[config.mk]
export PLATFORM = asap7
export DESIGN_NAME = imm_gen_unit
export DESIGN_NICKNAME = d
export VERILOG_FILES = /design/src/rtl/imm_gen_unit.sv
export SDC_FILE = /design/constraint.sdc
export NUM_CORES = 1
export LEC_CHECK = 0
export ABC_CLOCK_PERIOD_IN_PS = 748
export BUFFER_PORTS_ARGS = -buffer_cell BUFx3_ASAP7_75t_R
export CAP_MARGIN = 5
export CORE_MARGIN = 0.75
export CORE_UTILIZATION = 55
export CORNER = TC
export CTS_CLUSTER_DIAMETER = 30
export DETAILED_ROUTE_END_ITERATION = 7
export PLACE_DENSITY = 0.84
export SYNTH_ARGS = -nofsm -noshare
export SYNTH_HDL_FRONTEND = slang
export SYNTH_SLANG_ARGS = --single-unit
[constraint.sdc]
# times in ps, capacitances in fF
create_clock -name clk -period 748 [get_ports clk]
set_input_delay 149.6 -clock clk [delete_from_list [all_inputs] [get_ports clk]]
set_output_delay 149.6 -clock clk [all_outputs]
set_load 5 [all_outputs]
[src/rtl/imm_gen_unit.sv]
// -----------------------------------------------------------------------------
// imm_gen_unit
//
// Decode-stage immediate generator. Each accepted 16-bit word is classified
// and turned into an operand immediate: a shift amount, the implicit
// constants 1 or 0, a short field, or a wide immediate made from the
// EXT_WORDS instruction words that follow a load-immediate opcode. A small
// FSM tracks those extension words and flags them so decode can squash them.
// The result is registered under stall/flush control.
//
// Optional build macro:
//   IMM_SIGN_EXT_EN  defined   -> SHORT immediates are sign-extended
//                    undefined -> SHORT immediates are zero-extended
//
// Ports:
//   clk          rising-edge clock
//   rst          asynchronous, active-high reset
//   instr_in     fetched instruction word
//   instr_valid  instr_in is valid this cycle
//   stall        decode stalled; every register holds
//   flush        squash; abandon any sequence (wins over stall and accept)
//   ext_word     combinational: this word is extension data, not an instruction
//   busy         registered: FSM is collecting extension words
//   imm_out      registered immediate, DATA_W = 16*EXT_WORDS bits
//   imm_valid    registered: imm_out belongs to the previously accepted instruction
//   imm_kind     registered: 0 SHORT, 1 SHAMT, 2 ONE, 3 ZERO, 4 WIDE
// -----------------------------------------------------------------------------
module imm_gen_unit #(
  parameter int EXT_WORDS = 1,  // legal 1..4
  parameter int SHORT_W   = 8,
  parameter int SHAMT_W   = 5
) (
  input  logic                      clk,
  input  logic                      rst,
  input  logic [15:0]               instr_in,
  input  logic                      instr_valid,
  input  logic                      stall,
  input  logic                      flush,
  output logic                      ext_word,
  output logic                      busy,
  output logic [16*EXT_WORDS-1:0]   imm_out,
  output logic                      imm_valid,
  output logic [2:0]                imm_kind
);

  localparam int DATA_W = 16 * EXT_WORDS;
  localparam logic [2:0] CNT_LOAD = 3'(EXT_WORDS);

  typedef enum logic {IDLE, COLLECT} state_t;

  typedef enum logic [2:0] {
    K_SHORT = 3'd0,
    K_SHAMT = 3'd1,
    K_ONE   = 3'd2,
    K_ZERO  = 3'd3,
    K_WIDE  = 3'd4
  } kind_t;

  state_t            state_q, state_d;
  logic [2:0]        cnt_q, cnt_d;
  logic [DATA_W-1:0] asm_q, asm_d, asm_next;
  logic [DATA_W-1:0] imm_q, imm_d;
  kind_t             kind_q, kind_d;
  logic              valid_q, valid_d;

  logic              accept;
  logic              cls_wide;
  kind_t             cls_kind;
  logic [DATA_W-1:0] cls_imm;
  logic [DATA_W-1:0] short_ext;
  logic [DATA_W-1:0] shamt_ext;

  assign accept = instr_valid & ~stall & ~flush;

`ifdef IMM_SIGN_EXT_EN
  assign short_ext = {{(DATA_W-SHORT_W){instr_in[SHORT_W-1]}}, instr_in[SHORT_W-1:0]};
`else
  assign short_ext = {{(DATA_W-SHORT_W){1'b0}}, instr_in[SHORT_W-1:0]};
`endif

  assign shamt_ext = {{(DATA_W-SHAMT_W){1'b0}}, instr_in[SHAMT_W-1:0]};

  // Earlier extension words move up by 16 bits, so after EXT_WORDS shifts the
  // first one sits in the most significant slot. For EXT_WORDS=1 the shift
  // simply discards the (cleared) previous content.
  assign asm_next = (asm_q << 16) | DATA_W'(instr_in);

  // Classification, highest priority first. Only meaningful in IDLE; in
  // COLLECT the word is data, even if it looks like a WIDE opcode.
  always_comb begin
    // NOTE: every combinational output gets a default first so no path
    // leaves it unassigned, which would infer a latch.
    cls_wide = 1'b0;
    cls_kind = K_SHORT;
    cls_imm  = short_ext;
    if (instr_in[15:11] == 5'b00111) begin
      cls_wide = 1'b1;
      cls_kind = K_WIDE;
      cls_imm  = '0;
    end else if (instr_in[15:11] == 5'b00101) begin
      cls_kind = K_ZERO;
      cls_imm  = '0;
    end else if (instr_in[15:11] == 5'b00010 || instr_in[15:11] == 5'b10000) begin
      cls_kind = K_ONE;
      cls_imm  = DATA_W'(1);
    end else if (instr_in[15:12] == 4'b1010) begin
      cls_kind = K_SHAMT;
      cls_imm  = shamt_ext;
    end
  end

  // Next-state and next-output logic.
  always_comb begin
    state_d = state_q;
    cnt_d   = cnt_q;
    asm_d   = asm_q;
    imm_d   = imm_q;
    kind_d  = kind_q;
    valid_d = valid_q;

    if (flush) begin
      // imm_out and imm_kind deliberately keep their last value.
      state_d = IDLE;
      cnt_d   = '0;
      valid_d = 1'b0;
    end else if (accept) begin
      case (state_q)
        IDLE: begin
          if (cls_wide) begin
            state_d = COLLECT;
            cnt_d   = CNT_LOAD;
            asm_d   = '0;
            valid_d = 1'b0;
          end else begin
            imm_d   = cls_imm;
            kind_d  = cls_kind;
            valid_d = 1'b1;
          end
        end
        COLLECT: begin
          asm_d   = asm_next;
          cnt_d   = cnt_q - 3'd1;
          valid_d = 1'b0;
          if (cnt_q == 3'd1) begin
            imm_d   = asm_next;
            kind_d  = K_WIDE;
            valid_d = 1'b1;
            state_d = IDLE;
          end
        end
        default: state_d = IDLE;
      endcase
    end else if (!stall) begin
      // Bubble: result is consumed, but an open sequence stays open.
      valid_d = 1'b0;
    end
  end

  always_ff @(posedge clk or posedge rst) begin
    if (rst) begin
      state_q <= IDLE;
      cnt_q   <= '0;
      asm_q   <= '0;
      imm_q   <= '0;
      kind_q  <= K_SHORT;
      valid_q <= 1'b0;
    end else begin
      // NOTE: state registers use non-blocking assignments so every flop
      // samples the pre-edge values regardless of statement order.
      state_q <= state_d;
      cnt_q   <= cnt_d;
      asm_q   <= asm_d;
      imm_q   <= imm_d;
      kind_q  <= kind_d;
      valid_q <= valid_d;
    end
  end

  // Extension words are flagged even during a flush cycle so decode never
  // mistakes them for instructions.
  assign ext_word  = (state_q == COLLECT) & instr_valid & ~stall;
  assign busy      = (state_q == COLLECT);
  assign imm_out   = imm_q;
  assign imm_valid = valid_q;
  assign imm_kind  = kind_q;

endmodule
==> results by group, run 1 <==
Status
  – Outcome: finished, final reports clean

Detailed routing
  – Drt first pass iters: 4
  – Final WL: 338 um
  – Iter 0 DRT Violations: 50
  – Drt wl/cell: 1.41 um
  – Residual DRC: 0
  – Vias: 1437
  – Antenna Nets Post-Route: 0
  – Via/cell ratio: 6.01

Cells and area
  – Share of post-route cells with drive strength above 1: between 30% and 40%
  – Most frequent cells in the layout: BUFx3 (42), INVx1 (29), DFFASRHQNx1 (24), TIEHIx1 (24), AND3x1 (14)
  – Non-filler cells, final: 239
  – Ant. Diodes: 0
  – Synth-to-layout area growth: 30.1%
  – Fin nets: 219
  – Finished Core Util: 74.1%
  – Most common cell after layout, fill and taps aside: BUFx3
  – Fillers: around 170
  – Post-route cell area: 24.3 um2

Global route
  – GRT overflow: 0
  – First-pass GRT wire length: 543 um
  – Largest net degree at the start of global routing: 25
  – Vias in the first global route: approximately 1300
  – Total GRT Usage: 8.20%

Worst setup path
  – Crit path max-delay family: buffers and inverters
  – RR Endpoint: imm_kind[0]$_DFFE_PP0P_
  – Crit path kind: reg -> out
  – Reg2reg path depth: 5
  – WP data required: 598 ps
  – R2r setup slk: 406 ps
  – Buf/Inv on CP: 2
  – Worst r2r src: busy$_DFFE_PP0P_
  – Max incr delay on CP: 74 ps
  – CP max-delay cell: DFFASRHQNx1
  – Arrival time worst endpoint: 262 ps
  – Critical Path End Type: output port
  – Worst-path maximum fanout: 16
  – Crit start category: flop
  – Worst-path cell chain: INVx1 -> AND3x1 -> BUFx3

Timing
  – Minimum clock period after layout: 411 ps
  – Final Slew Violations: 0
  – Least-Margin Pin Slew: 200 ps
  – Tcrit/Tclk final: 55.0%
  – Fin. Hold Viols: 0
  – RSZ-0062 raised after global routing: no
  – Final hold slack: ~57 ps
  – Fmax: 2.43 GHz
  – Setup TNS: 0 ps
  – Worst Skew: 4.35 ps
  – Final Worst Setup Slack: 337 ps
  – Final setup viols: 0
  – Relative slew slack: 37.4%

Pwr
  – Tot Pwr: approximately 0.083 mW
  – Worst vdd ir: ~2.7 mV
  – Reg power frac: 39.4%
  – Gate power share: ~37%
  – Switching power: 0.0303 mW
  – Clock Power Share: a little under a quarter
  – Int Pwr: 0.0529 mW
  – Pwr Density: approximately 3400 mW/mm2
  – Leak: roughly 18 nW
  – Sw Share: 36.4%

Clocking
  – Setup Buffers After CTS: 0
  – Clock root cell: BUFx2
  – Post-CTS Resized: 0
  – Clk sinks: 24
  – Clock tree buffer depth: 2
  – Total CTS buffers: 3
  – CTS tree: built
  – Worst skew pair latency: 48 ps
  – Clk slew on worst S/H paths: approximately 38 ps
  – # H-tree levels: 1
  – Post-CTS Hold Fix Bufs: 0

Synth
  – Syn Std Cell Area: 18.7 um2
  – Yosys Warn Count: 1
  – Largest family of logic cells by synthesized area: compound AO/OA/AOI/OAI gates
  – Post-Synthesis Cells: 134
  – Post-synthesis sequential area ratio: 48.7%
  – Simple-gate area share of the yosys netlist: a little under a fifth
  – Synth unique cells: 27
  – Compound-Gate Fraction of Synth Area: around a fifth
  – Adder-Cell Fraction of Synth Area: 0%
  – Synth Register Bits: 24
  – Synthesized area per cell: 0.139 um2
  – Xor/xnor share of the synthesized area: 0.859%

Floorplanning
  – Die W: 7.33 um
  – Die outline area: approximately 54 um2
  – IO Count: 43
  – Row cnt: 21
  – Die Ht: 7.33 um
  – Core ar.: 32.8 um2
  – Initial Utilization: 57.0%

Worst hold path
  – Class of the worst hold path: reg -> reg
  – Worst Hold Endpoint: imm_kind[0]$_DFFE_PP0P_
  – Min-delay src: imm_kind[0]$_DFFE_PP0P_
  – Hold path depth: 1

Placed design
  – Gp weighted congestion: 0.492
  – DP HPWL: approximately 270 um
  – Placed Instance Area: 23.9 um2
  – Port Buffers: 42
  – Place WS: 350 ps
  – Placed cell count: roughly 240

Flow run
  – Maxcap violations: 0
## sequential cells by signal (all words and copies together) (netlist names)
name	cells
imm_out	16
cnt_q	3
busy	1
imm_kind	3
imm_valid	1
## area by class of cell
class,instances,area (um2),share of cell area (%)
clock buffers,4,0.394,1.62
multi-input cells,74,7.58,31.2
repair buffers,42,3.67,15.1
well taps,42,1.22,5.04
flip-flops and latches,24,9.10,37.5
tie cells,24,1.05,4.32
inverters,29,1.27,5.22
## power groups by stage
| stage | Combinational, mW | Clock, mW | Sequential [mW] |
|---|---|---|---|
| floorplan | 0.0214 | 0 | 0.0335 |
| global placement | 0.0310 | 0 | 0.0336 |
| detailed placement | 0.0312 | 0 | 0.0337 |
| CTS | 0.0313 | 0.0196 | 0.0328 |
| global route | 0.0326 | 0.0208 | 0.0330 |
| finish | 0.0312 | 0.0193 | 0.0328 |
## synthesized netlist by cell type
master | n | area [um2]
AND2x2 | 1 | 0.0875
AND3x1 | 14 | 1.22
AND4x1 | 1 | 0.102
AND4x2 | 4 | 0.467
AO21x1 | 10 | 0.875
AO21x2 | 8 | 0.816
AOI211x1 | 1 | 0.175
AOI21x1 | 6 | 0.700
BUFx2 | 1 | 0.0729
BUFx3 | 2 | 0.175
BUFx6f | 3 | 0.437
DFFASRHQNx1 | 24 | 9.10
INVx1 | 29 | 1.27
NAND2x1 | 5 | 0.437
NOR2x1 | 4 | 0.350
OA211x2 | 2 | 0.233
OA21x2 | 2 | 0.204
OA22x2 | 2 | 0.292
OA31x2 | 1 | 0.219
OAI21x1 | 3 | 0.350
OR2x2 | 4 | 0.350
OR3x1 | 1 | 0.0875
OR4x1 | 2 | 0.204
OR5x1 | 1 | 0.117
OR5x2 | 1 | 0.131
TIEHIx1 | 1 | 0.0437
XNOR2x2 | 1 | 0.160
## layer usage
metal  wire length (um)  global-route usage (%)  vias up
M1                    -                       -      543
M2                  117                    18.1      761
M3                  163                    16.3      100
M4                   35                    2.68       33
M5                   21                    3.41        0
M6                    0                       0        0
M7                    0                       0        -
## cell families (layout without fill, tap and decap cells)
kind of cell,count (synthesis),count (layout)
simple gates,38,38
compound gates,35,35
buf+inv,35,75
other cells,1,24
xor+xnor,1,1
flops,24,24
## how the worst max path moves through the flow
stage | from | end | slack (ps) | depth (start not counted)
after detailed placement | stall | ext_word | 350 | 4
after global placement | stall | ext_word | 354 | 4
after CTS | busy$_DFFE_PP0P_ | ext_word | 336 | 3
final | busy$_DFFE_PP0P_ | ext_word | 337 | 3
after global routing | busy$_DFFE_PP0P_ | ext_word | 323 | 3
after floorplan | stall | ext_word | 380 | 2
Note: power is estimated with default switching activity, not from simulation.
==> run 2: changes to the inputs <==
ABC_CLOCK_PERIOD_IN_PS = 368   (was 748)
CORE_UTILIZATION = 47   (was 55)
PLACE_DENSITY = 0.77   (was 0.84)
clock period = 368 ps   (was 748 ps; I/O delays follow)
==> run 2 against run 1 <==
Effect of this change:
- global-route usage is 0.32 points lower
- via count is 1.5% lower
- register-to-register slack worse by 320 ps
- sequential power is 100% higher
- sequential share of layout area is 0.44 points lower
- non-clock buffer count is 2 higher
- clock-buffer cell count stayed put
- critical path depth is 1 higher
- cell count is 2.5% higher
- clock skew is 0.065 ps lower
- die area is 13% higher
==> results by group, run 2 (synthesis results as in run 1) <==
Timing
  – Final Worst Setup Slack: approximately 52 ps
  – Tcrit/Tclk final: between 80% and 90%
  – Fmax: 3.16 GHz
  – Minimum clock period after layout: around 320 ps
  – Fin. Hold Viols: 0
  – RSZ-0062 raised after global routing: no
  – Worst Skew: 4.29 ps
  – Setup TNS: 0 ps
  – Least-Margin Pin Slew: 201 ps
  – Final setup viols: 0
  – Relative slew slack: 37.0%
  – Final hold slack: between 30 and 40 ps
  – Final Slew Violations: 0

Pwr
  – Tot Pwr: approximately 0.17 mW
  – Clock Power Share: 23.5%
  – Worst vdd ir: between 2 and 3 mV
  – Pwr Density: between 6000 and 7000 mW/mm2
  – Int Pwr: 0.108 mW
  – Sw Share: 36.9%
  – Switching power: ~0.063 mW
  – Reg power frac: 38.9%
  – Gate power share: 37.6%
  – Leak: 18.2 nW

Placed design
  – Placed cell count: ~240
  – Port Buffers: 42
  – Place WS: 74.2 ps
  – Gp weighted congestion: approximately 0.49
  – Placed Instance Area: roughly 24 um2
  – DP HPWL: 294 um

Cells and area
  – Ant. Diodes: 0
  – Share of post-route cells with drive strength above 1: 37.2%
  – Max FFs per register: 16
  – Synth-to-layout area growth: 31.6%
  – Finished Core Util: between 60% and 70%
  – Non-filler cells, final: 245
  – Most frequent cells in the layout: BUFx3 (44), INVx1 (29), DFFASRHQNx1 (24), TIEHIx1 (24), AND3x1 (14)
  – Most common cell after layout, fill and taps aside: BUFx3
  – Fin nets: 221
  – Post-route cell area: between 20 and 25 um2

Status
  – Outcome: finished, final reports clean

Worst setup path
  – WP data required: 294 ps
  – Worst-path maximum fanout: 15
  – Arrival time worst endpoint: 242 ps
  – Crit path kind: reg -> out
  – Crit start category: flop
  – Critical Path End Type: output port

Clocking
  – Clock tree buffer depth: 2
  – Post-CTS Hold Fix Bufs: 0
  – Clk slew on worst S/H paths: 39 ps
  – CTS tree: built
  – # H-tree levels: 1
  – Total CTS buffers: 3
  – Clock root cell: BUFx2
  – Clk sinks: 24
  – Post-CTS Resized: 0
  – Setup Buffers After CTS: 0
  – Worst skew pair latency: 49 ps

Worst hold path
  – Class of the worst hold path: in -> reg

Detailed routing
  – Antenna Nets Post-Route: 0
  – Iter 0 DRT Violations: 15
  – Drt first pass iters: 2
  – Vias: 1416
  – Drt wl/cell: 1.48 um
  – Residual DRC: 0
  – Via/cell ratio: 5.78
  – Final WL: 362 um

Floorplanning
  – Core ar.: 38.9 um2
  – Die W: 7.80 um
  – Row cnt: 23
  – Initial Utilization: approximately 48%
  – Die outline area: approximately 60 um2
  – Die Ht: 7.80 um
  – IO Count: 43

Global route
  – Largest net degree at the start of global routing: 25
  – First-pass GRT wire length: roughly 600 um
  – Vias in the first global route: 1429
  – GRT overflow: 0
  – Total GRT Usage: 7.88%

Flow run
  – Maxcap violations: 0
[run 2: metal layers]
layer / vias to the layer above / routed length [um] / GRT usage, %
M2: 755 / 127 / 16.6
M1: 547 / - / -
M7: - / 0 / 0
M6: 0 / 0 / 0
M4: 32 / 26 / 2.24
M3: 82 / 180 / 16.3
M5: 0 / 26 / 3.47
[run 2: critical path, cell delays in order, from the launching register on]
cell	delay, ps
DFFASRHQNx1	74
INVx1	19
BUFx3	35
AND3x1	37
BUFx3	27
[run 2: path summary, 6_finish.rpt]
check | from | end | slack (ps) | cells after the start
min in group asynchronous | rst | cnt_q[1]$_DFFE_PP0P_ | 69 | 2
worst min-delay path | flush | cnt_q[1]$_DFFE_PP0P_ | 30 | 2
worst max register to register | cnt_q[0]$_DFFE_PP0P_ | imm_out[5]$_DFFE_PP0P_ | 84 | 5
max in group asynchronous | rst | imm_out[7]$_DFFE_PP0P_ | 266 | 2
worst max-delay path | busy$_DFFE_PP0P_ | ext_word | 52 | 4
worst min register to register | imm_kind[0]$_DFFE_PP0P_ | imm_kind[0]$_DFFE_PP0P_ | 55 | 1
[run 2: cell type report]
cell class / instances / area, um2
multi-input combinational: 74 / 7.58
inverter: 29 / 1.27
tap: 46 / 1.34
clock buffer: 4 / 0.394
tie: 24 / 1.05
timing repair buffer: 44 / 3.85
sequential: 24 / 9.10
fill: 223 / 14.3
[run 2: power by group through the flow]
stage                     sequential, mW  clock (mW)  combinational [mW]
after global routing              0.0670      0.0427              0.0672
after detailed placement          0.0685           0              0.0643
after CTS                         0.0665      0.0406              0.0645
after global placement            0.0684           0              0.0638
final                             0.0664      0.0402              0.0644
after floorplan                   0.0680           0              0.0436
==> run 3: changes to the inputs <==
RECOVER_POWER = 100   (was unset)
==> run 3 against run 2 <==
Effect of this change:
- first-iteration DRC count rose by 20%
- utilization fell by 0.97 points
- hold slack improved by 0.44 ps
- via count rose by 1.5%
- clock-buffer cell count did not move
- total power fell by 2.3%
- register-to-register slack got worse by 6 ps
- maximum frequency fell by 3.9%
- critical path type unchanged
- critical endpoint unchanged
- largest cell class unchanged
==> results by group, run 3 (synthesis results as in run 1) <==
Timing
  – Fin. Hold Viols: 0
  – Relative slew slack: 36.9%
  – Tcrit/Tclk final: 89.4%
  – Setup TNS: 0 ps
  – Worst Skew: 4.20 ps
  – Least-Margin Pin Slew: 202 ps
  – Final setup viols: 0
  – RSZ-0062 raised after global routing: no
  – Final Worst Setup Slack: slightly below 40 ps
  – Fmax: 3.04 GHz
  – Final Slew Violations: 0
  – Minimum clock period after layout: 329 ps

Detailed routing
  – Residual DRC: 0
  – Drt wl/cell: about 1.5 um
  – Drt first pass iters: 2
  – Iter 0 DRT Violations: 18
  – Antenna Nets Post-Route: 0
  – Vias: ~1400
  – Final WL: around 360 um
  – Via/cell ratio: 5.87

Worst setup path
  – Crit path kind: reg -> out
  – Arrival time worst endpoint: roughly 260 ps
  – Crit start category: flop
  – WP data required: 294 ps
  – Critical Path End Type: output port
  – Max incr delay on CP: between 70 and 80 ps
  – Most frequent CP cell: BUFx2
  – Worst-path maximum fanout: 15
  – Worst-path cell chain: INVx1 -> BUFx2 -> AND3x1 -> BUFx2
  – CP max-delay cell: DFFASRHQNx1

Cells and area
  – Most common cell after layout, fill and taps aside: INVx1
  – Finished Core Util: between 60% and 70%
  – Fillers: 241
  – Share of post-route cells with drive strength above 1: between 30 and 40%
  – Synth-to-layout area growth: 29.6%
  – Fin nets: approximately 220
  – Post-route cell area: 24.2 um2
  – Max FFs per register: 16
  – Reg area: 9.10 um2
  – Area occupied by multi-input gates: approximately 7.6 um2
  – Most frequent cells in the layout: INVx1 (29), BUFx2 (28), DFFASRHQNx1 (24), TIEHIx1 (24), BUFx3 (19)
  – Ant. Diodes: 0

Placed design
  – DP HPWL: 294 um
  – Port Buffers: 42
  – Place WS: 74.2 ps
  – Placed Instance Area: 24.2 um2
  – Gp weighted congestion: 0.486

Flow run
  – Maxcap violations: 0

Pwr
  – Worst vdd ir: 2.67 mV
  – Tot Pwr: 0.167 mW
  – Leak: between 15 and 20 nW
  – Pwr Density: 6900 mW/mm2

Clocking
  – Clock root cell: BUFx2
  – Clk slew on worst S/H paths: between 30 and 40 ps
  – Post-CTS Resized: 0
  – # H-tree levels: 1
  – Total CTS buffers: 3
  – Setup Buffers After CTS: 0
  – Post-CTS Hold Fix Bufs: 0
  – Clock tree buffer depth: 2
  – Worst skew pair latency: 49 ps
  – Clk sinks: 24
  – CTS tree: built

Worst hold path
  – Class of the worst hold path: in -> reg

Floorplanning
  – Core ar.: about 39 um2
  – Die Ht: 7.80 um
  – Row cnt: 23
  – Die outline area: 60.9 um2
  – Die W: 7.80 um
  – Initial Utilization: about 48%
  – IO Count: 43

Global route
  – GRT overflow: 0
  – Largest net degree at the start of global routing: 25
  – First-pass GRT wire length: 597 um
  – Vias in the first global route: roughly 1400
  – Total GRT Usage: 7.88%

Status
  – Outcome: finished, final reports clean
run 3: final timing paths:
| check | from | cells past startpoint | end | slack [ps] |
|---|---|---|---|---|
| setup / recovery | busy$_DFFE_PP0P_ | 4 | ext_word | 39 |
| hold reg to reg | imm_kind[0]$_DFFE_PP0P_ | 1 | imm_kind[0]$_DFFE_PP0P_ | 55 |
| max in group asynchronous | rst | 2 | imm_out[7]$_DFFE_PP0P_ | 265 |
| min in group asynchronous | rst | 2 | cnt_q[1]$_DFFE_PP0P_ | 71 |
| setup reg to reg | cnt_q[0]$_DFFE_PP0P_ | 5 | imm_out[5]$_DFFE_PP0P_ | 78 |
| hold / removal | flush | 2 | cnt_q[1]$_DFFE_PP0P_ | 31 |
run 3: power breakdown:
part           internal, mW  switching, mW  total [mW]
sequential           0.0632        0.00320      0.0664
clock                0.0176         0.0225      0.0401
combinational        0.0236         0.0370      0.0606
run 3: cell type report:
type | instances | area share (%)
clock buffer | 4 | 1.63
multi-input combinational | 74 | 31.3
tap | 46 | 5.54
inverter | 29 | 5.24
timing repair buffer | 44 | 14.4
tie | 24 | 4.34
sequential | 24 | 37.6
run 3: stage by stage:
step / hold slack [ps] / cells
floorplan: 54.8 / 157
global placement: 58.0 / 241
detailed placement: 56.9 / 241
CTS: 29.4 / 245
global route: 28.1 / 245
finish: 30.5 / 245
run 3: layer usage:
metal  vias up  track usage [%]  wire length [um]
M1         547                -                 -
M2         765             16.6               127
M3          93             16.3               181
M4          32             2.24                28
M5           0             3.47                25
M6           0                0                 0
M7           -                0                 0
run 3: critical path: cells and delay by family, from the launching register on:
kind | cells | cell delay, ps
buffers and inverters | 3 | 92
DFF | 1 | 74
and+or+nand+nor | 1 | 39
